<file path="src/rtl/uc_pkg.sv">
// Shared definitions for the microcontroller sequencing unit:
// opcode constants, the ALU pass-B code, state encoding and the decoded control bundle.
package uc_pkg;

    localparam logic [3:0] OP_LI_PFX  = 4'b0000;
    localparam logic [5:0] OP_J       = 6'b000100;
    localparam logic [5:0] OP_JZ      = 6'b000101;
    localparam logic [5:0] OP_JNZ     = 6'b000110;
    localparam logic [5:0] OP_NOP     = 6'b001000;
    localparam logic [5:0] OP_HALT    = 6'b001111;

    localparam logic [2:0] ALU_PASS_B = 3'b000;

    typedef enum logic {
        ST_STOPPED = 1'b0,
        ST_RUN     = 1'b1
    } state_e;

    typedef struct packed {
        logic       s_inc;
        logic       s_inm;
        logic       we;
        logic       wez;
        logic [2:0] alu_op;
        logic       is_halt;
        logic       legal;
    } ctrl_t;

    // Bundle for an instruction that only advances the PC (NOP, HALT, undefined codes).
    function automatic ctrl_t ctrl_nop();
        ctrl_t c;
        c.s_inc   = 1'b1;
        c.s_inm   = 1'b0;
        c.we      = 1'b0;
        c.wez     = 1'b0;
        c.alu_op  = ALU_PASS_B;
        c.is_halt = 1'b0;
        c.legal   = 1'b1;
        return c;
    endfunction

endpackage

</file>
<file path="src/rtl/uc_decode.sv">
// Combinational opcode decoder: maps the 6-bit opcode and the registered zero
// flag onto the datapath control bundle, flagging undefined opcodes.
module uc_decode
    import uc_pkg::*;
(
    input  logic [5:0] i_opcode,
    input  logic       i_zq,
    output ctrl_t      o_ctrl
);

    // Opcode to control-bundle decode.
    always_comb begin
        o_ctrl = ctrl_nop();
        if (i_opcode[5]) begin
            o_ctrl.alu_op = i_opcode[4:2];
            o_ctrl.we     = 1'b1;
            o_ctrl.wez    = 1'b1;
        end else if (i_opcode[5:2] == OP_LI_PFX) begin
            o_ctrl.alu_op = ALU_PASS_B;
            o_ctrl.s_inm  = 1'b1;
            o_ctrl.we     = 1'b1;
        end else begin
            case (i_opcode)
                OP_J:    o_ctrl.s_inc   = 1'b0;
                OP_JZ:   o_ctrl.s_inc   = ~i_zq;
                OP_JNZ:  o_ctrl.s_inc   = i_zq;
                OP_NOP:  o_ctrl.s_inc   = 1'b1;
                OP_HALT: o_ctrl.is_halt = 1'b1;
                default: o_ctrl.legal   = 1'b0;
            endcase
        end
    end

endmodule

</file>
<file path="src/rtl/uc_sequencer.sv">
// Sequencing control unit: run/stop/single-step control, commit gating of the
// decoded write enables, registered zero flag, sticky illegal flag and retire counter.
module uc_sequencer
    import uc_pkg::*;
#(
    parameter int CNT_W = 16
) (
    input  logic             clk,
    input  logic             reset,
    input  logic [5:0]       Opcode,
    input  logic             zero,
    input  logic             run_req,
    input  logic             halt_req,
    input  logic             step_req,
    output logic             s_inc,
    output logic             s_inm,
    output logic             we,
    output logic             wez,
    output logic [2:0]       ALUOp,
    output logic             pc_en,
    output logic             running,
    output logic             illegal,
    output logic [CNT_W-1:0] retired
);

    state_e           r_state;
    logic             r_zq;
    logic             r_illegal;
    logic [CNT_W-1:0] r_retired;
    ctrl_t            w_ctrl;
    logic             w_commit;

    uc_decode u_decode (
        .i_opcode (Opcode),
        .i_zq     (r_zq),
        .o_ctrl   (w_ctrl)
    );

    // Reset gates commit directly so enables drop without waiting for a clock edge.
    assign w_commit = reset & (((r_state == ST_RUN) & ~halt_req) |
                               ((r_state == ST_STOPPED) & step_req));

    assign s_inc   = w_ctrl.s_inc;
    assign s_inm   = w_ctrl.s_inm;
    assign ALUOp   = w_ctrl.alu_op;
    assign we      = w_ctrl.we  & w_commit;
    assign wez     = w_ctrl.wez & w_commit;
    assign pc_en   = w_commit;
    assign running = (r_state == ST_RUN);
    assign illegal = r_illegal;
    assign retired = r_retired;

    // Run/stop state machine plus the per-commit state: zero flag, illegal flag, counter.
    always_ff @(posedge clk or negedge reset) begin
        if (!reset) begin
            r_state   <= ST_STOPPED;
            r_zq      <= 1'b0;
            r_illegal <= 1'b0;
            r_retired <= {CNT_W{1'b0}};
        end else begin
            case (r_state)
                ST_STOPPED: begin
                    if (run_req && !halt_req) begin
                        r_state <= ST_RUN;
                    end else begin
                        r_state <= ST_STOPPED;
                    end
                end
                ST_RUN: begin
                    if (halt_req || (w_commit && w_ctrl.is_halt)) begin
                        r_state <= ST_STOPPED;
                    end else begin
                        r_state <= ST_RUN;
                    end
                end
                default: r_state <= ST_STOPPED;
            endcase

            if (w_commit) begin
                r_retired <= r_retired + {{(CNT_W-1){1'b0}}, 1'b1};
                if (w_ctrl.wez) begin
                    r_zq <= zero;
                end else begin
                    r_zq <= r_zq;
                end
                if (!w_ctrl.legal) begin
                    r_illegal <= 1'b1;
                end else begin
                    r_illegal <= r_illegal;
                end
            end else begin
                r_retired <= r_retired;
                r_zq      <= r_zq;
                r_illegal <= r_illegal;
            end
        end
    end

endmodule

</file>
<file path="config.mk">
export PLATFORM = asap7
export DESIGN_NAME = uc_sequencer
export DESIGN_NICKNAME = d
export VERILOG_FILES = /design/src/rtl/uc_pkg.sv /design/src/rtl/uc_decode.sv /design/src/rtl/uc_sequencer.sv
export SDC_FILE = /design/constraint.sdc
export NUM_CORES = 1
export LEC_CHECK = 0
export BUFFER_PORTS_ARGS = -buffer_cell BUFx2_ASAP7_75t_R
export CAP_MARGIN = 20
export CORE_ASPECT_RATIO = 1.25
export CORE_MARGIN = 1
export CORE_UTILIZATION = 45
export CORNER = TC
export DETAILED_ROUTE_END_ITERATION = 7
export GPL_ROUTABILITY_DRIVEN = 1
export PLACE_DENSITY = 0.8
export SYNTH_ARGS = -nofsm -noshare
export SYNTH_HDL_FRONTEND = slang
export SYNTH_SLANG_ARGS = --single-unit
export TNS_END_PERCENT = 10
</file>
<file path="constraint.sdc">
# times in ps, capacitances in fF
create_clock -name clk -period 310 [get_ports clk]
set_clock_uncertainty 15 [all_clocks]
set_input_delay 0 -clock clk [delete_from_list [all_inputs] [get_ports clk]]
set_output_delay 0 -clock clk [all_outputs]
set_load 5 [all_outputs]
</file>
==> flow_summary.ini, run 1 <==
[floorplan]
fp.dieW_um = 7.25
die_height_um = 8.56
start_util_pct = 46.1
std_cell_rows = 24
core-area_um2 = 33.6
die_area_um2 = 62.1
boundaryPins = 38

[worst_setup_path]
critical_path_arrival_ps = 258
worstPathCellList = OR2x2 > AOI21x1 > AND2x2 > BUFx2
path_buf_inv = 1
cp-end-kind = output pin
cp-start-kind = flip-flop
worstSetupPathType = flip-flop to output pin
worst-path-max-fanout = 9
crit_family = flip-flops
slowest_delay_ps = 77
critPathSlowestCell = DFFASRHQNx1
required_ps = 295

[timing]
finalCriticalPeriod_ps = 273
finalMaxSlewViolations = 0
fin_crit_sh_pct = 88.0
rsz0062_at_grt = false
tns_ps = 0
fmax_mhz = 3670
hold_violations = 0
worstMarginPinSlew_ps = 82.7
layout_setup_ws_ps = 37.3
setup_viol = 0
max-slew-margin-rel_pct = 74.2

[placement]
port_buffers = 37
gp_congestion = 0.537
detailed_place_hpwl_um = 243
place_ws_ps = 43.5
dp_cells = 208

[cts]
root_buffer = BUFx2
cts_setup_buffers = 0
clkSinkCount = 19
clkTransAtPathRegs_ps = 30
clock_latency_ps = 46
h-tree-depth = 1
cts_tree = done
clockBufferDepth = 2
cts_buffers = 3
cts_resized = 0

[pwr]
vdd_ir_drop_max_mv = 5.29
p_leak_uw = 0.0141
p_total_uw = 278
power_density_nw_per_um2 = 12800

[detailed_routing]
routed_wl_um = 314
wl_per_cell_um = 1.38
drc = 0
vias = 1188
first_iter_violations = 28
antenna_left = 0
dr.pass1.iters = 2
via_per_inst = 5.21

[synth]
syn_area_per_cell_um2 = 0.146
synth_top_flop_cell = DFFASRHQNx1
synthArstFlopShare_pct = 100
yosysWarnings = 1
yosysSeqAreaShare_pct = 46.5
synth_area_um2 = 15.5
yosysTopAreaCell = DFFASRHQNx1
synth.most_common_cell = INVx1
synth.area.top_cells = DFFASRHQNx1 (46%), XNOR2x2 (9.3%), INVx1 (6.8%)
syn_inst = 106
ys_types = 23
synth_top_area_share_pct = 46.5
synth-seq-cells = 19
ys_top_cells_by_count = INVx1 (24), DFFASRHQNx1 (19), XNOR2x2 (9)

[grt]
grt_max_degree = 20
grt_pass1_wl_um = 526
grt-ovfl-total = 0
grt_pass1_vias = 1202
grt_usage_pct = 6.61

[final_layout]
stdcell_count = 228
syn2layout_area_growth_pct = 40.1
drive_gt1_share_pct = 44.4
layout.core_utilization_pct = 64.6
diodes = 0
layout.nets = 193

[status]
status = finished clean

[flow_run]
drv_cap = 0

[hold_path]
hp-class = input port to flip-flop
## flip-flops by register name, indices dropped and copies added, names as in the netlist
| name | count |
|---|---|
| running | 1 |
| illegal | 1 |
| retired | 16 |
| r_zq | 1 |
## timing repair
item,CTS,global route
endpoints found under the hold margin,23,0
setup endpoints to repair,0,0
hold buffers,16,0
## worst min-delay path, cell delays in order
cell and delay (ps):
BUFx2 16, NAND2x1 13, AOI21x1 28, AOI21x1 17, NOR2x1 9
## routing by layer
| metal | wire [um] | vias up | GRT usage, % |
|---|---|---|---|
| M3 | 165 | 65 | 13.6 |
| M2 | 105 | 651 | 12.2 |
| M4 | 35 | 13 | 4.07 |
| M5 | 7 | 0 | 2.35 |
| M1 | - | 459 | - |
| M7 | 0 | - | 0 |
| M6 | 0 | 0 | 0 |
## cell usage in the layout (no fill, tap or decap), types with 4 or more instances in the layout
cell type	count
AND2x2	7
BUFx2	57
DFFASRHQNx1	19
INVx1	24
OR2x2	4
OR3x1	6
OR4x1	4
OR5x1	5
TIEHIx1	19
XNOR2x1	5
XNOR2x2	9
## worst paths after layout
path                       cells after the start  slack (ps)          end         from
max                                            4          37          wez      running
min                                            5           4   retired[1]     step_req
max reg2reg                                    4          38  retired[10]   retired[2]
min reg2reg                                    2          49  retired[15]  retired[15]
max in group asynchronous                      5         242   retired[1]        reset
min in group asynchronous                      5          11   retired[4]        reset
## cells by family after synthesis
kind of cell,Yosys count,synth area share [%]
AND/OR/NAND/NOR,35,21.4
buffers and inverters,26,8.18
flip-flops,19,46.5
XOR/XNOR,14,15.0
AO/OA/AOI/OAI,11,8.75
other,1,0.282
## power breakdown
part | switching, uW | internal (uW) | leakage, uW
combinational | 76.7 | 54.4 | 0.0106
clock | 21.3 | 13.2 | 0.000273
sequential | 21.6 | 90.4 | 0.00331
## cell type report
class	instances	area [um2]
clock buffers	4	0.292
multi-input cells	60	6.98
repair buffers	54	3.95
fillers	190	11.9
flip-flops and latches	19	7.20
well taps	48	1.40
tie cells	19	0.831
inverters	24	1.05
## stage by stage
step	hold slack (ps)	cell area, um2
global placement	-0.361	20.3
finish	4.17	21.7
detailed placement	-0.421	20.3
global route	2.31	21.7
floorplan	-36.2	16.3
CTS	2.17	21.7
Note: power is estimated with default switching activity, not from simulation.
==> run 2: changes to the inputs <==
--- a/config.mk
+++ b/config.mk
@@ -9,11 +9,12 @@
 export CAP_MARGIN = 20
 export CORE_ASPECT_RATIO = 1.25
 export CORE_MARGIN = 1
-export CORE_UTILIZATION = 45
+export CORE_UTILIZATION = 35
 export CORNER = TC
+export CTS_CLUSTER_SIZE = 25
 export DETAILED_ROUTE_END_ITERATION = 7
 export GPL_ROUTABILITY_DRIVEN = 1
-export PLACE_DENSITY = 0.8
+export PLACE_DENSITY = 0.67
 export SYNTH_ARGS = -nofsm -noshare
 export SYNTH_HDL_FRONTEND = slang
 export SYNTH_SLANG_ARGS = --single-unit
==> run 2 against run 1 <==
Compared with the run above: cell count increased by 2.6%; cell area increased by 0.81%; combinational power about the same; utilization decreased by 14 points; worst setup slack got worse by 3.1 ps; sequential cell count unchanged; largest power group unchanged; clock power about the same; highest routed layer unchanged; die area increased by 21%; sequential share of layout area decreased by 0.27 points; fmax decreased by 1.1%; non-clock buffer count unchanged; critical path type unchanged.
==> flow_summary.ini, run 2 (synthesis gave the netlist of run 1 again) <==
[pwr]
p_leak_uw = 0.0141
power_density_nw_per_um2 = 12600
vdd_ir_drop_max_mv = 5.84

[cts]
cts_buffers = 3
cts_setup_buffers = 0
clock_latency_ps = 45
h-tree-depth = 1
clockBufferDepth = 2
cts_tree = done
clkSinkCount = 19
root_buffer = BUFx2
clkTransAtPathRegs_ps = 32

[final_layout]
layout_common_cells = BUFx2 (57), INVx1 (24), DFFASRHQNx1 (19), TIEHIx1 (19), XNOR2x2 (9)
final_common_cell = BUFx2
layout.core_utilization_pct = 51.0
fillCellCount = 226
drive_gt1_share_pct = 44.4
layout.area.seq_um2 = 7.20
syn2layout_area_growth_pct = 41.2
diodes = 0
multi_input_comb_area_um2 = 6.98
stdcell_count = 234
layout.nets = 193
largest_reg_flops = 16

[timing]
fin_crit_sh_pct = 89.0
worstMarginPinSlew_ps = 82.6
setup_viol = 0
layout_setup_ws_ps = 34.2
max-slew-margin-rel_pct = 74.2
fmax_mhz = 3630
finalCriticalPeriod_ps = 276
hold_violations = 0
finalMaxSlewViolations = 0
tns_ps = 0
rsz0062_at_grt = false

[floorplan]
die_area_um2 = 75.0
fp.dieW_um = 7.95
die_height_um = 9.44
start_util_pct = 36.1
core-area_um2 = 42.9
std_cell_rows = 27
boundaryPins = 38

[placement]
dp_cells = 214
detailed_place_hpwl_um = 240
place_ws_ps = 45.8
gp_congestion = 0.529
port_buffers = 37

[detailed_routing]
dr.pass1.iters = 2
via_per_inst = 4.98
wl_per_cell_um = 1.26
antenna_left = 0
routed_wl_um = 296
drc = 0
first_iter_violations = 21
vias = 1166

[worst_setup_path]
cp-end-kind = output pin
worstSetupPathType = flip-flop to output pin
required_ps = 295
worst-path-max-fanout = 9
r2r-end = retired[10]
critical_path_arrival_ps = 261
ff2ff_path_depth = 4
reg2reg_slack_ps = 41
reg2reg_from = retired[3]
cp-start-kind = flip-flop

[hold_path]
hold_path_depth = 5
hold_end = retired[1]
hp-class = input port to flip-flop
worstHoldStart = step_req

[flow_run]
drv_cap = 0

[status]
status = finished clean

[grt]
grt_pass1_vias = 1196
grt-ovfl-total = 0
grt_max_degree = 20
grt_pass1_wl_um = 503
grt_usage_pct = 5.32
-- run 2: cell counts in the layout (fill, tap and decap cells not counted) --
Identical to the previous run, type by type.
-- run 2: what timing repair did --
action,4_1_cts,5_1_grt
gates resized for setup,0,0
hold endpoints to repair,23,0
hold buffers,16,0
-- run 2: through the flow --
step                      instance area [um2]  power [uW]  hold slack (ps)
after detailed placement                 20.4         240             1.12
after floorplan                          16.3         206            -36.2
after global routing                     21.9         286             4.36
final                                    21.9         276             5.37
after CTS                                21.9         279             4.10
after global placement                   20.4         239           -0.123
-- run 2: final cells by class --
type	instances	area share (%)
inverters	24	4.80
clock buffers	4	1.33
multi-input cells	60	31.9
flip-flops and latches	19	32.9
repair buffers	54	18.1
tie cells	19	3.80
well taps	54	7.20
-- run 2: worst max-delay path by stage --
stage / from / end / slack, ps
6_report: running / wez / 34
2_1_floorplan: retired[3] / retired[14] / 51
3_3_place_gp: retired[3] / retired[10] / 50
3_5_place_dp: retired[2] / retired[10] / 46
5_1_grt: running / wez / 24
4_1_cts: running / wez / 32
-- run 2: routing by layer --
| layer | part of all wire (%) | global-route usage (%) | routed length [um] | up-vias |
|---|---|---|---|---|
| M5 | 4.7 | 2.16 | 14 | 0 |
| M7 | 0 | 0 | 0 | - |
| M4 | 13 | 2.65 | 37 | 24 |
| M2 | 31 | 10.3 | 93 | 606 |
| M3 | 51 | 10.9 | 151 | 74 |
| M6 | 0 | 0 | 0 | 0 |
| M1 | - | - | - | 462 |
-- run 2: worst max-delay path, stage by stage, from the launching register on --
cell and delay, ps:
DFFASRHQNx1 77, OR2x2 34, AOI21x1 40, AND2x2 35, BUFx2 28
-- run 2: power by group --
group          switching (uW)  internal [uW]
clock                    21.6           13.2
sequential               20.7           90.3
combinational            76.1           54.4
total                     118            158
==> run 3: changes to the inputs <==
--- a/config.mk
+++ b/config.mk
@@ -15,6 +15,7 @@
 export DETAILED_ROUTE_END_ITERATION = 7
 export GPL_ROUTABILITY_DRIVEN = 1
 export PLACE_DENSITY = 0.67
+export SETUP_SLACK_MARGIN = 40.0
 export SYNTH_ARGS = -nofsm -noshare
 export SYNTH_HDL_FRONTEND = slang
 export SYNTH_SLANG_ARGS = --single-unit
==> run 3 against run 2 <==
Compared with the run above: power up 4.0%; sequential share of layout area down 0.98 points; worst setup slack better by 12 ps; clock power about the same; sequential cell count unchanged; clock-buffer cell count unchanged; cell count up 3.0%; register-to-register slack better by 6 ps; worst hold slack better by 1.0 ps; combinational power up 9.9%; die area unchanged; largest cell class unchanged; highest routed layer unchanged.
==> flow_summary.ini, run 3 (synthesis gave the netlist of run 1 again) <==
[status]
status = finished clean

[pwr]
comb_power_share_pct = 50.0
power_density_nw_per_um2 = 12700
clkPwrFrac_pct = 12.1
vdd_ir_drop_max_mv = 5.86
pwr-share-seq_pct = 37.9
swShare_pct = 42.1
p_sw_uw = 121
p_int_uw = 166
p_leak_uw = 0.0151

[cts]
clkSinkCount = 19
clock_latency_ps = 45
h-tree-depth = 1
cts_buffers = 3
clockBufferDepth = 2
root_buffer = BUFx2
cts_resized = 0
cts_tree = done
clkTransAtPathRegs_ps = 31

[detailed_routing]
antenna_left = 0
wl_m2_um = 99
dr_wl_m3_um = 159
dr.pass1.iters = 2
wl_m4_um = 33
routed_wl_um = 306
first_iter_violations = 23
wl_per_cell_um = 1.27
vias = 1195
via_per_inst = 4.96
drc = 0

[floorplan]
die_area_um2 = 75.0
start_util_pct = 36.1
std_cell_rows = 27
die_height_um = 9.44
boundaryPins = 38
fp.dieW_um = 7.95
core-area_um2 = 42.9

[placement]
detailed_place_hpwl_um = 240
gp_congestion = 0.529
port_buffers = 37

[worst_setup_path]
cp-end-kind = flip-flop
worst-path-max-fanout = 12
required_ps = 325
cp-start-kind = flip-flop
worstSetupPathType = flip-flop to flip-flop
critical_path_arrival_ps = 279

[timing]
fin_crit_sh_pct = 85.1
finalCriticalPeriod_ps = 264
tns_ps = 0
finalMaxSlewViolations = 0
setup_viol = 0
fmax_mhz = 3790
rsz0062_at_grt = false
worstMarginPinSlew_ps = 82.6
max-slew-margin-rel_pct = 74.2
hold_violations = 0

[final_layout]
layout.core_utilization_pct = 52.6
largest_reg_flops = 16
syn2layout_area_growth_pct = 45.5
layout_common_cells = BUFx2 (57), INVx1 (24), DFFASRHQNx1 (19), TIEHIx1 (19), XNOR2x2 (9)
final_common_cell = BUFx2
drive_gt1_share_pct = 46.5
diodes = 0
layout.nets = 200

[grt]
grt_max_degree = 20
grt_usage_pct = 5.45
grt-ovfl-total = 0
grt_pass1_wl_um = 518
grt_pass1_vias = 1222

[hold_path]
hp-class = input port to flip-flop

[flow_run]
drv_cap = 0
==> run 3: changes by cell type in the layout (fill, tap and decap cells not counted), sizes merged <==
cell and change:
BUF +7
==> run 3: power by group through the flow <==
stage / clock network (uW) / logic [uW] / registers, uW
after detailed placement: 0 / 127 / 114
after floorplan: 0 / 95.7 / 111
after global routing: 37.0 / 149 / 111
final: 34.8 / 144 / 109
after CTS: 35.7 / 133 / 111
after global placement: 0 / 127 / 112
==> run 3: worst max-delay path: stages (launching register included) <==
cell and delay, ps:
DFFASRHQNx1 71, OR4x1 40, AO211x2 40, OR5x1 52, XNOR2x2 30
==> run 3: per-stage QoR <==
step | hold slack (ps) | std cells | power [uW] | cell area (um2) | setup slack (ps)
floorplan | -36.2 | 124 | 206 | 16.3 | 51.1
global placement | -0.123 | 214 | 239 | 20.4 | 49.8
detailed placement | 1.12 | 214 | 240 | 20.4 | 45.8
CTS | 5.01 | 237 | 280 | 22.2 | 40.8
global route | 5.13 | 241 | 297 | 22.6 | 39.7
finish | 6.38 | 241 | 287 | 22.6 | 46.3
==> run 3: cell type report <==
cell class	count	area, um2
fillers	226	20.4
flip-flops and latches	19	7.20
multi-input cells	60	6.98
repair buffers	61	4.62
well taps	54	1.57
inverters	24	1.05
tie cells	19	0.831
clock buffers	4	0.292
==> run 3: path summary, 6_finish.rpt <==
| check | start | end | slack (ps) | cells past startpoint |
|---|---|---|---|---|
| min in group asynchronous | reset | retired[10] | 10 | 5 |
| min | zero | r_zq | 6 | 5 |
| min reg2reg | retired[15] | retired[15] | 49 | 2 |
| max in group asynchronous | reset | retired[0] | 244 | 5 |
| max | retired[0] | retired[10] | 46 | 4 |
| max reg2reg | retired[0] | retired[10] | 46 | 4 |
==> run 3: per-layer routing <==
| layer | up-vias | share of wire [%] | GRT usage (%) |
|---|---|---|---|
| M6 | 0 | 0 | 0 |
| M4 | 24 | 11 | 2.60 |
| M7 | - | 0 | 0 |
| M5 | 0 | 4.6 | 2.16 |
| M1 | 476 | - | - |
| M2 | 623 | 32 | 10.6 |
| M3 | 72 | 52 | 11.2 |
==> run 3: what timing repair did <==
action                                  in CTS  in global routing
endpoints found under the setup margin       2                  1
pin swaps                                    1                  0
endpoints found under the hold margin       22                  0
setup buffers                                3                  4
hold buffers                                16                  0
gates cloned                                 0                  0
